$ cat src/rtl/ts_pkg.sv
// Shared constants and types for the MPEG-2 TS channel monitor: sync/null
// markers, header byte offsets and the alignment FSM encoding.
package ts_pkg;

  localparam logic [7:0]  TS_SYNC_BYTE = 8'h47;
  localparam logic [12:0] TS_NULL_PID  = 13'h1FFF;

  // Byte offsets inside the 4-byte TS header
  localparam int TS_HDR_SYNC_OFS   = 0;
  localparam int TS_HDR_PID_HI_OFS = 1;
  localparam int TS_HDR_PID_LO_OFS = 2;
  localparam int TS_HDR_CC_OFS     = 3;

  typedef enum logic [1:0] {
    ST_HUNT   = 2'd0,
    ST_VERIFY = 2'd1,
    ST_LOCKED = 2'd2
  } ts_state_e;

  // Continuity counter only advances when the packet carries payload (AFC bit 0).
  function automatic logic [3:0] next_cc(input logic [3:0] last_cc, input logic [1:0] afc);
    return afc[0] ? last_cc + 4'd1 : last_cc;
  endfunction

endpackage

$ cat src/rtl/ts_activity_timer.sv
// Byte-activity watchdog: valid stays high while strobes keep arriving within
// TIMEOUT_CYC cycles; expire pulses on the cycle whose edge drops valid.
module ts_activity_timer #(
  parameter int TIMEOUT_CYC = 1024
) (
  input  logic clk,
  input  logic rstn,
  input  logic byte_strobe,
  output logic valid,
  output logic expire
);

  localparam int TW = $clog2(TIMEOUT_CYC + 1);
  localparam logic [TW-1:0] TIMEOUT_VAL = TW'(TIMEOUT_CYC);

  logic [TW-1:0] timer;
  logic [TW-1:0] timer_nxt;
  logic          seen;
  logic          valid_nxt;

  // NOTE: every always_comb output gets a default first so no path can infer a latch.
  always_comb begin
    timer_nxt = timer;
    if (byte_strobe) begin
      timer_nxt = '0;
    end else if (timer != TIMEOUT_VAL) begin
      timer_nxt = timer + TW'(1);
    end
    valid_nxt = (seen || byte_strobe) && (timer_nxt < TIMEOUT_VAL);
    expire    = valid && !valid_nxt;
  end

  // NOTE: sequential state uses non-blocking assignments so all registers update together.
  always_ff @(posedge clk or negedge rstn) begin
    if (!rstn) begin
      timer <= '0;
      seen  <= 1'b0;
      valid <= 1'b0;
    end else begin
      timer <= timer_nxt;
      seen  <= seen || byte_strobe;
      valid <= valid_nxt;
    end
  end

endmodule

$ cat src/rtl/ts_channel_monitor.sv
// Per-channel TS front-end: acquires and tracks 188-byte packet alignment,
// checks TEI and the continuity counter of one PID, and counts errors.
module ts_channel_monitor
  import ts_pkg::*;
#(
  parameter int          PKT_LEN     = 188,
  parameter int          LOCK_CNT    = 3,
  parameter int          UNLOCK_CNT  = 3,
  parameter int          TIMEOUT_CYC = 1024,
  parameter logic [12:0] MON_PID     = 13'h100
) (
  input  logic       clk,
  input  logic       rstn,
  input  logic [7:0] ts_data,
  input  logic       ts_byte_valid,
  input  logic       en_reset_counter,
  output logic       sync,
  output logic       valid,
  output logic [7:0] err_count
);

  localparam int PW = $clog2(PKT_LEN);
  localparam int GW = $clog2(LOCK_CNT + 1);
  localparam int MW = $clog2(UNLOCK_CNT + 1);
  localparam logic [PW-1:0] POS_LAST   = PW'(PKT_LEN - 1);
  localparam logic [PW-1:0] POS_PID_HI = PW'(TS_HDR_PID_HI_OFS);
  localparam logic [PW-1:0] POS_PID_LO = PW'(TS_HDR_PID_LO_OFS);
  localparam logic [PW-1:0] POS_CC     = PW'(TS_HDR_CC_OFS);
  localparam logic [PW-1:0] POS_SYNC   = PW'(TS_HDR_SYNC_OFS);

  ts_state_e     state;
  logic [PW-1:0] pos;
  logic [PW-1:0] pos_inc;
  logic [GW-1:0] good;
  logic [MW-1:0] miss;
  logic          tei;
  logic [12:0]   pid;
  logic [3:0]    last_cc;
  logic          cc_valid;
  logic          expire;

  logic is_sync_byte;
  logic cc_monitored;
  logic cc_mismatch;
  logic sync_miss;
  logic hdr_err;
  logic err_event;

  ts_activity_timer #(
    .TIMEOUT_CYC(TIMEOUT_CYC)
  ) u_timer (
    .clk        (clk),
    .rstn       (rstn),
    .byte_strobe(ts_byte_valid),
    .valid      (valid),
    .expire     (expire)
  );

  // Header checks use the PID/TEI captured from bytes 1-2 and the live byte 3.
  always_comb begin
    is_sync_byte = (ts_data == TS_SYNC_BYTE);
    pos_inc      = (pos == POS_LAST) ? '0 : pos + PW'(1);
    cc_monitored = (pid == MON_PID) && (pid != TS_NULL_PID);
    cc_mismatch  = cc_valid && (ts_data[3:0] != next_cc(last_cc, ts_data[5:4]));
    sync_miss    = ts_byte_valid && (state == ST_LOCKED) && (pos == POS_SYNC) && !is_sync_byte;
    hdr_err      = ts_byte_valid && (state == ST_LOCKED) && (pos == POS_CC) &&
                   (tei || (cc_monitored && cc_mismatch));
    err_event    = sync_miss || hdr_err;
  end

  always_ff @(posedge clk or negedge rstn) begin
    if (!rstn) begin
      state    <= ST_HUNT;
      sync     <= 1'b0;
      pos      <= '0;
      good     <= '0;
      miss     <= '0;
      tei      <= 1'b0;
      pid      <= '0;
      last_cc  <= '0;
      cc_valid <= 1'b0;
    end else if (expire) begin
      // Loss of byte activity invalidates alignment and CC history.
      state    <= ST_HUNT;
      sync     <= 1'b0;
      pos      <= '0;
      good     <= '0;
      miss     <= '0;
      cc_valid <= 1'b0;
    end else if (ts_byte_valid) begin
      pos <= pos_inc;
      case (state)
        ST_HUNT: begin
          if (is_sync_byte) begin
            state <= ST_VERIFY;
            good  <= GW'(1);
            pos   <= PW'(1);
          end else begin
            pos <= '0;
          end
        end

        ST_VERIFY: begin
          if (pos == POS_SYNC) begin
            if (!is_sync_byte) begin
              state <= ST_HUNT;
              good  <= '0;
              pos   <= '0;
            end else begin
              good <= good + GW'(1);
              if (good == GW'(LOCK_CNT - 1)) begin
                state <= ST_LOCKED;
                sync  <= 1'b1;
                miss  <= '0;
              end
            end
          end
        end

        ST_LOCKED: begin
          if (pos == POS_SYNC) begin
            if (is_sync_byte) begin
              miss <= '0;
            end else if (miss == MW'(UNLOCK_CNT - 1)) begin
              state    <= ST_HUNT;
              sync     <= 1'b0;
              pos      <= '0;
              miss     <= '0;
              cc_valid <= 1'b0;
            end else begin
              miss <= miss + MW'(1);
            end
          end else if (pos == POS_PID_HI) begin
            tei        <= ts_data[7];
            pid[12:8]  <= ts_data[4:0];
          end else if (pos == POS_PID_LO) begin
            pid[7:0] <= ts_data;
          end else if (pos == POS_CC && cc_monitored) begin
            last_cc  <= ts_data[3:0];
            cc_valid <= 1'b1;
          end
        end

        default: begin
          state <= ST_HUNT;
          sync  <= 1'b0;
          pos   <= '0;
        end
      endcase
    end
  end

  // A clear from main_control takes priority over a same-cycle error.
  always_ff @(posedge clk or negedge rstn) begin
    if (!rstn) begin
      err_count <= '0;
    end else if (en_reset_counter) begin
      err_count <= '0;
    end else if (err_event && (err_count != 8'hFF)) begin
      err_count <= err_count + 8'd1;
    end
  end

endmodule

$ cat config.mk
export PLATFORM = asap7
export DESIGN_NAME = ts_channel_monitor
export DESIGN_NICKNAME = d
export VERILOG_FILES = /design/src/rtl/ts_pkg.sv /design/src/rtl/ts_activity_timer.sv /design/src/rtl/ts_channel_monitor.sv
export SDC_FILE = /design/constraint.sdc
export NUM_CORES = 1
export LEC_CHECK = 0
export BUFFER_PORTS_ARGS = -buffer_cell BUFx4_ASAP7_75t_R
export CAP_MARGIN = 20
export CORE_UTILIZATION = 45
export CORNER = BC
export DETAILED_ROUTE_END_ITERATION = 6
export GPL_TIMING_DRIVEN = 0
export PLACE_DENSITY = 0.63
export SLEW_MARGIN = 0
export SYNTH_ARGS = -nofsm -noshare
export SYNTH_HDL_FRONTEND = slang
export SYNTH_SLANG_ARGS = --single-unit
$ cat constraint.sdc
# times in ps, capacitances in fF
create_clock -name clk -period 230 [get_ports clk]
set_input_delay 23 -clock clk [delete_from_list [all_inputs] [get_ports clk]]
set_output_delay 23 -clock clk [all_outputs]
set_load 1 [all_outputs]
==> results of run 1 <==
==> per-stage QoR <==
step	worst slack (ps)	power [uW]	instances	utilization
floorplan	-8.71	400	402	-
global placement	-31.0	431	496	0.518
detailed placement	-32.3	432	496	0.518
CTS	0.257	633	522	0.541
global route	-4.37	650	528	0.548
finish	1.51	628	528	0.548
==> power breakdown <==
part	internal [uW]	total (uW)	switching, uW
Combinational	71.7	158	86.3
Clock	81.9	197	115
Sequential	264	273	9.49
==> final cells by class <==
type / instances / area share
inverter: 46 / 0.0352
clock buffer: 7 / 0.0133
clock inverter: 1 / 0.00126
timing repair buffer: 43 / 0.0664
sequential: 55 / 0.360
tie: 55 / 0.0415
buffer: 12 / 0.0194
tap: 76 / 0.0382
multi-input combinational: 233 / 0.425
==> how the worst max path moves through the flow <==
stage | startpoint | endpoint | slack [ps]
floorplan | u_timer.timer[0]$_DFFE_PN0P_ | pos[1]$_DFFE_PN0P_ | -9
global placement | u_timer.timer[0]$_DFFE_PN0P_ | pos[7]$_DFFE_PN0P_ | -31
detailed placement | u_timer.timer[0]$_DFFE_PN0P_ | pos[7]$_DFFE_PN0P_ | -32
CTS | u_timer.timer[2]$_DFFE_PN0P_ | pos[4]$_DFFE_PN0P_ | 0.3
global route | u_timer.timer[2]$_DFFE_PN0P_ | pos[5]$_DFFE_PN0P_ | -4
finish | pos[0]$_DFFE_PN0P_ | pos[1]$_DFFE_PN0P_ | 2
==> critical path: stages (launching register included) <==
cell and delay (ps):
DFFASRHQNx1 44, BUFx3 21, OR2x2 24, OR3x1 21
OR5x1 34, OA211x2 31, BUFx6f 16, AO21x1 14
AO32x1 21
==> placed cells by master (no fill, tap or decap), types with 12 or more instances in the layout <==
cell         netlist  layout
DFFASRHQNx1       55      55
TIEHIx1            1      55
INVx1             46      44
AO21x1            36      35
NOR2x1            31      31
BUFx2             10      24
BUFx4              0      18
NAND2x1           16      16
BUFx3              0      15
AND3x1            16      15
AND2x2            14      14
OR4x1             12      12
OR3x1             12      12
AND4x1            12      12
==> kinds of logic after synthesis <==
logic type / Yosys count / share of synthesized area
buf+inv: 59 / 0.0657
compound gates: 87 / 0.202
flops: 55 / 0.431
xor+xnor: 9 / 0.0298
other cells: 1 / 0.000904
simple gates: 137 / 0.270
==> timing repair <==
item                                    in CTS  in global routing
setup buffers                                7                  5
resized for setup                            4                  5
endpoints found under the hold margin       75                  0
hold buffers                                12                  0
gates cloned                                 0                  1
endpoints found under the setup margin      32                 13
pin swaps                                    0                  4
==> state kept, by name, summed over array words and instances (netlist names) <==
register	count
last_cc	4
pid	13
state	2
err_count	8
tei	1
sync	1
pos	8
u_timer.valid	1
cc_valid	1
good	2
u_timer.seen	1
miss	2
u_timer.timer	11
==> metal layers <==
layer | share of wire | vias up | global-route usage | wire (um)
M1 | - | 1361 | - | -
M2 | 0.42 | 1929 | 0.172 | 365
M3 | 0.50 | 133 | 0.144 | 440
M4 | 0.058 | 20 | 0.0166 | 51
M5 | 0.024 | 0 | 0.0182 | 21
M6 | 0 | 0 | 0 | 0
M7 | 0 | - | 0 | 0
==> impl_metrics.ini, run 1 <==
[hold_path]
holdCritPathClass = primary input to async pin

[yosys]
synth_top_cell_area_share = 0.431
synth_cell_types = 35
async_flop_share = 1.00
syn_avg_cell_area_um2 = 0.139
yosys.cell_count.top_type = DFFASRHQNx1
syn-instance-count = 348
synth_area_leaders = DFFASRHQNx1 43%, AO21x1 6.5%, NOR2x1 5.6%
synth_top_flop_cell = DFFASRHQNx1
yosys_warnings = 1
synth_seq_area_share = 0.431
syn_area_um2 = 48.4
yosysTopAreaCell = DFFASRHQNx1
ys_ff_latch = 55
synth_common_cells = 55 x DFFASRHQNx1, 46 x INVx1, 36 x AO21x1

[detailed_routing]
drt_iter0_markers = 117
via_per_inst = 6.52
wire_per_inst_um = 1.66
ant_nets = 0
vias = 3443
wl_um = 878
drc = 0
drt_first_pass_iters = 4

[grt]
grt-ovfl-total = 0
grt_pass1_vias = 3124
grtUsageTotal = 0.0718
grt_pass1_wl_um = 1450
grt_max_degree = 56

[floorplan]
pin_count = 22
die_x_um = 12.4
std_cell_rows = 38
dieArea_um2 = 153
initial_core_util = 0.457
coreArea_um2 = 106
die_h_um = 12.4

[power]
vdd_drop_max_v = 0.00565
power.leakage_uw = 0.0305
power_density_mw_per_mm2 = 10800

[timing]
maxSlewViolCount = 0
grt_setup_unrepaired = yes
period_share = 0.993
skew_ps = 5.37
finalHoldViolations = 0
fin_crit_ps = 228
whs_ps = 2.21
worstMarginPinSlew_ps = 102
fmax_ghz = 4.38
slew_headroom = 0.682
setup_tns_ps = 0
setup_viol = 0

[setup_path]
arrival_ps = 271
crit_path_end_kind = flip-flop
start_kind = flip-flop
reg2reg_to = pos[1]$_DFFE_PN0P_
worstPathRequired_ps = 272
r2r-start = pos[0]$_DFFE_PN0P_
reg2reg_depth = 8
r2r_setup_slack_ps = 2
path_class = flip-flop to flip-flop
crit_fanout = 9

[flow_run]
cap_violations = 0

[placement]
io_buffer_count = 18
gp_congestion = 0.522
placed_area_um2 = 54.8
hpwl_um = 620

[status]
outcome = finished, final reports clean

[cts]
clk_latency_ps = 45
htree_levels = 2
cts-buffers-inserted = 5
cts.sinks = 55
cts_root_buf = BUFx2
cts_tree = done
clock_path_buffers = 2
clk_pin_slew_worst_paths_ps = 35

[layout]
seqCellArea_um2 = 20.8
antenna-diode-count = 0
fillers = 592
syn_to_final_growth_pct = 19.8
drive_gt1_frac = 0.274
multi_input_area_um2 = 24.7
final_area_um2 = 58.0
nNetsFinal = 463
(Power assumes the default switching activity.)
==> inputs of run 2 (changes only) <==
--- a/config.mk
+++ b/config.mk
@@ -11,2 +11,3 @@
 export CORNER = BC
+export CTS_CLUSTER_SIZE = 20
 export DETAILED_ROUTE_END_ITERATION = 6
==> constraint.sdc (replaced) <==
# times in ps, capacitances in fF
create_clock -name clk -period 230 [get_ports clk]
set_input_delay 34.5 -clock clk [delete_from_list [all_inputs] [get_ports clk]]
set_output_delay 34.5 -clock clk [all_outputs]
set_load 1 [all_outputs]
==> impl_metrics.ini, run 2 (same netlist as run 1, synthesis figures left out) <==
[layout]
multi_input_area_um2 = 24.7
seqCellArea_um2 = 20.8
mostFrequentLayoutCells = 55 x DFFASRHQNx1, 55 x TIEHIx1, 44 x INVx1
nNetsFinal = 452
largest_reg_flops = 13
antenna-diode-count = 0
fillers = 594
largest_register = pid
reg_top3 = pid x13, u_timer.timer x11
syn_to_final_growth_pct = 18.2
drive_gt1_frac = 0.256

[setup_path]
reg2reg_depth = 8
crit_path_end_kind = flip-flop
path_buf_inv = 2
crit_fanout = 9
start_kind = flip-flop
reg2reg_to = pos[1]$_DFFE_PN0P_
worstPathRequired_ps = 272
path_class = flip-flop to flip-flop
cp_slowest_cell = DFFASRHQNx1
arrival_ps = 271
max_stage_delay_ps = 44
path_cells = BUFx3 -> OR2x2 -> OR3x1 -> OR5x1 -> OA211x2 -> BUFx6f -> AO21x1 -> AO32x1
r2r_setup_slack_ps = 1
crit_family = simple AND/OR/NAND/NOR gates
r2r-start = pos[0]$_DFFE_PN0P_

[cts]
clk_latency_ps = 45
cts_root_buf = BUFx2
htree_levels = 2
cts_tree = done
clock_path_buffers = 2
cts.sinks = 55
clk_pin_slew_worst_paths_ps = 35
cts-buffers-inserted = 5

[detailed_routing]
wl_m2_um = 358
drc = 0
wl_um = 867
wire_per_inst_um = 1.68
routed-wl-m4_um = 57
drt_first_pass_iters = 4
ant_nets = 0
via_per_inst = 6.64
drt_iter0_markers = 116
wl_m3_um = 430
vias = 3434

[timing]
period_share = 0.994
maxSlewViolCount = 0
fin_ws_ps = 1.28
slew_headroom = 0.680
finalHoldViolations = 0
grt_setup_unrepaired = yes
fin_crit_ps = 229
skew_ps = 5.20
fmax_ghz = 4.37
setup_tns_ps = 0
setup_viol = 0
worstMarginPinSlew_ps = 103

[grt]
grt_max_degree = 56
grt_pass1_wl_um = 1420
grt_pass1_vias = 3089
grt-ovfl-total = 0
grtUsageTotal = 0.0706

[floorplan]
die_h_um = 12.4
dieArea_um2 = 153
std_cell_rows = 38
pin_count = 22
die_x_um = 12.4
initial_core_util = 0.457
coreArea_um2 = 106

[flow_run]
cap_violations = 0

[hold_path]
holdCritPathClass = primary input to async pin

[placement]
gp_congestion = 0.522
place_ws_ps = -32.3
io_buffer_count = 18
hpwl_um = 620

[power]
power_density_mw_per_mm2 = 10900
power.leakage_uw = 0.0300
vdd_drop_max_v = 0.00564

[status]
outcome = finished, final reports clean
run 2: through the flow:
step           cells  cell area, um^2  power (uW)   util  hold slack (ps)
2_1_floorplan    402             50.8         400      -             17.6
3_3_place_gp     496             54.8         431  0.518             39.8
3_5_place_dp     496             54.8         432  0.518             40.1
4_1_cts          510             56.4         628  0.533           0.0744
5_1_grt          517             57.2         646  0.540             1.77
6_report         517             57.2         623  0.540             2.27
run 2: how the worst max path moves through the flow:
| stage | startpoint | to | cells after the start |
|---|---|---|---|
| after floorplan | u_timer.timer[0]$_DFFE_PN0P_ | pos[1]$_DFFE_PN0P_ | 8 |
| after global placement | u_timer.timer[0]$_DFFE_PN0P_ | pos[7]$_DFFE_PN0P_ | 8 |
| after detailed placement | u_timer.timer[0]$_DFFE_PN0P_ | pos[7]$_DFFE_PN0P_ | 8 |
| after CTS | u_timer.timer[2]$_DFFE_PN0P_ | pos[4]$_DFFE_PN0P_ | 8 |
| after global routing | u_timer.timer[2]$_DFFE_PN0P_ | pos[5]$_DFFE_PN0P_ | 8 |
| final | pos[0]$_DFFE_PN0P_ | pos[1]$_DFFE_PN0P_ | 8 |
run 2: worst reg2reg max path: cells and delay by family (launching register included):
family / cells / stage delay [ps]
buffers and inverters: 2 / 37
AND/OR/NAND/NOR: 3 / 80
flip-flops: 1 / 44
AO/OA/AOI/OAI: 3 / 66
run 2: final cells by class:
type / count / share of cell area
timing repair buffer: 32 / 0.0533
clock buffer: 7 / 0.0135
inverter: 46 / 0.0357
buffer: 12 / 0.0196
tap: 76 / 0.0388
clock inverter: 1 / 0.00127
sequential: 55 / 0.365
multi-input combinational: 233 / 0.431
tie: 55 / 0.0421
run 2: repair_timing:
| action | 4_1_cts | 5_1_grt |
|---|---|---|
| cloned | 0 | 1 |
| endpoints found under the setup margin | 32 | 13 |
| pin swaps | 0 | 4 |
| hold endpoints to repair | 0 | 4 |
| gates resized for setup | 4 | 5 |
| setup buffers | 7 | 5 |
| hold buffers | 0 | 1 |
run 2: where the power goes:
group / internal, uW / switching [uW] / total, uW
registers: 264 / 9.47 / 273
clock network: 81.9 / 114 / 196
logic: 68.6 / 85.4 / 154
total: 414 / 209 / 623
run 2: per-layer routing:
layer | GRT usage | vias up | part of all wire
M7 | 0 | - | 0
M6 | 0 | 0 | 0
M5 | 0.0182 | 0 | 0.022
M4 | 0.0174 | 20 | 0.066
M3 | 0.140 | 154 | 0.50
M2 | 0.171 | 1921 | 0.41
M1 | - | 1339 | -
==> inputs of run 3 (changes only) <==
Clock period 230 ps to 200 ps, I/O delays scaled along.
==> impl_metrics.ini, run 3 (same netlist as run 1, synthesis figures left out) <==
[cts]
cts_tree = done
htree_levels = 2
clk_latency_ps = 44
clk_pin_slew_worst_paths_ps = 36
cts_root_buf = BUFx2
cts-buffers-inserted = 5
clock_path_buffers = 2
cts.sinks = 55

[layout]
seqCellArea_um2 = 20.8
antenna-diode-count = 0
drive_gt1_frac = 0.323
largest_register = pid
fillers = 600
reg_top3 = pid x13, u_timer.timer x11
final_area_um2 = 61.4
mostFrequentLayoutCells = 55 x DFFASRHQNx1, 55 x TIEHIx1, 44 x INVx1
nNetsFinal = 489
syn_to_final_growth_pct = 26.8
largest_reg_flops = 13
multi_input_area_um2 = 25.4

[placement]
placed_area_um2 = 55.3
place_ws_ps = -64.5
gp_congestion = 0.527
io_buffer_count = 18
hpwl_um = 635

[setup_path]
arrival_ps = 262
crit_path_end_kind = flip-flop
worstPathRequired_ps = 240
start_kind = flip-flop
reg2reg_depth = 8
reg2reg_to = pos[1]$_DFFE_PN0P_
r2r-start = pos[5]$_DFFE_PN0P_
crit_fanout = 5
r2r_setup_slack_ps = -22
path_class = flip-flop to flip-flop

[detailed_routing]
drc = 0
wl_um = 983
vias = 3676
ant_nets = 0
drt_iter0_markers = 86
wire_per_inst_um = 1.78
drt_first_pass_iters = 3
via_per_inst = 6.65

[timing]
setup_viol = 33
skew_ps = 5.55
finalHoldViolations = 0
fin_crit_ps = 222
maxSlewViolCount = 0
period_share = 1.11
worstMarginPinSlew_ps = 118
grt_setup_unrepaired = yes
slew_headroom = 0.632
fmax_ghz = 4.51
fin_ws_ps = -21.9

[floorplan]
std_cell_rows = 38
initial_core_util = 0.457
coreArea_um2 = 106
dieArea_um2 = 153
die_h_um = 12.4
die_x_um = 12.4
pin_count = 22

[status]
outcome = complete, but fails checks
violations = negative setup slack

[grt]
grt_pass1_vias = 3506
grt_max_degree = 56
grt-ovfl-total = 0
grt_pass1_wl_um = 1640
grtUsageTotal = 0.0817

[flow_run]
cap_violations = 0

[power]
power.leakage_uw = 0.0362
vdd_drop_max_v = 0.00537
power_density_mw_per_mm2 = 11800
total_power_uw = 725

[hold_path]
holdCritPathClass = primary input to async pin
-- run 3: cell count changes in the layout (fill, tap and decap cells not counted), moves of 2 or more --
cell / before / now
BUFx3: 15 / 43
BUFx6f: 3 / 10
AND4x1: 12 / 10
AND4x2: 1 / 3
-- run 3: power by group --
| part | total (uW) | switching (uW) | internal [uW] |
|---|---|---|---|
| sequential | 315 | 11.1 | 304 |
| combinational | 191 | 102 | 89.1 |
| clock | 219 | 128 | 91.1 |
-- run 3: layout make-up --
cell class / instances / share of cell area
timing repair buffer: 66 / 0.100
multi-input combinational: 235 / 0.414
inverter: 46 / 0.0335
tap: 76 / 0.0361
sequential: 55 / 0.340
clock buffer: 7 / 0.0126
buffer: 13 / 0.0240
tie: 55 / 0.0392
-- run 3: worst max-delay path, cell delays in order, from the launching register on --
cell and delay (ps):
DFFASRHQNx1 50, AND4x1 29, AND5x2 34, INVx3 10, OA31x2 17, OA211x2 26
BUFx6f 15, AO21x1 14, AO32x1 21
-- run 3: repair_timing --
| action | in CTS | in global routing |
|---|---|---|
| setup buffers | 43 | 4 |
| pin swaps | 30 | 13 |
| gates cloned | 3 | 0 |
| hold buffers | 1 | 1 |
| endpoints found under the setup margin | 42 | 37 |
| endpoints found under the hold margin | 5 | 7 |
| gates resized for setup | 19 | 2 |
-- run 3: worst max-delay path by stage --
stage                                       from            endpoint
floorplan           u_timer.timer[0]$_DFFE_PN0P_  pos[1]$_DFFE_PN0P_
global placement    u_timer.timer[0]$_DFFE_PN0P_  pos[7]$_DFFE_PN0P_
detailed placement  u_timer.timer[0]$_DFFE_PN0P_  pos[7]$_DFFE_PN0P_
CTS                           pos[5]$_DFFE_PN0P_  pos[1]$_DFFE_PN0P_
global route                  pos[7]$_DFFE_PN0P_  pos[1]$_DFFE_PN0P_
finish                        pos[5]$_DFFE_PN0P_  pos[1]$_DFFE_PN0P_
-- run 3: per-stage QoR --
step / std cells / utilization / hold slack [ps] / TNS [ps]
2_1_floorplan: 402 / - / 13.1 / -349
3_3_place_gp: 496 / 0.522 / 39.8 / -868
3_5_place_dp: 496 / 0.522 / 39.8 / -872
4_1_cts: 549 / 0.577 / 0.375 / -199
5_1_grt: 553 / 0.580 / 0.578 / -428
6_report: 553 / 0.580 / 2.97 / -303
-- run 3: per-layer routing --
metal,global-route usage,wire (um)
M4,0.0171,65
M6,0,0
M7,0,0
M5,0.0180,19
M2,0.188,386
M3,0.175,512
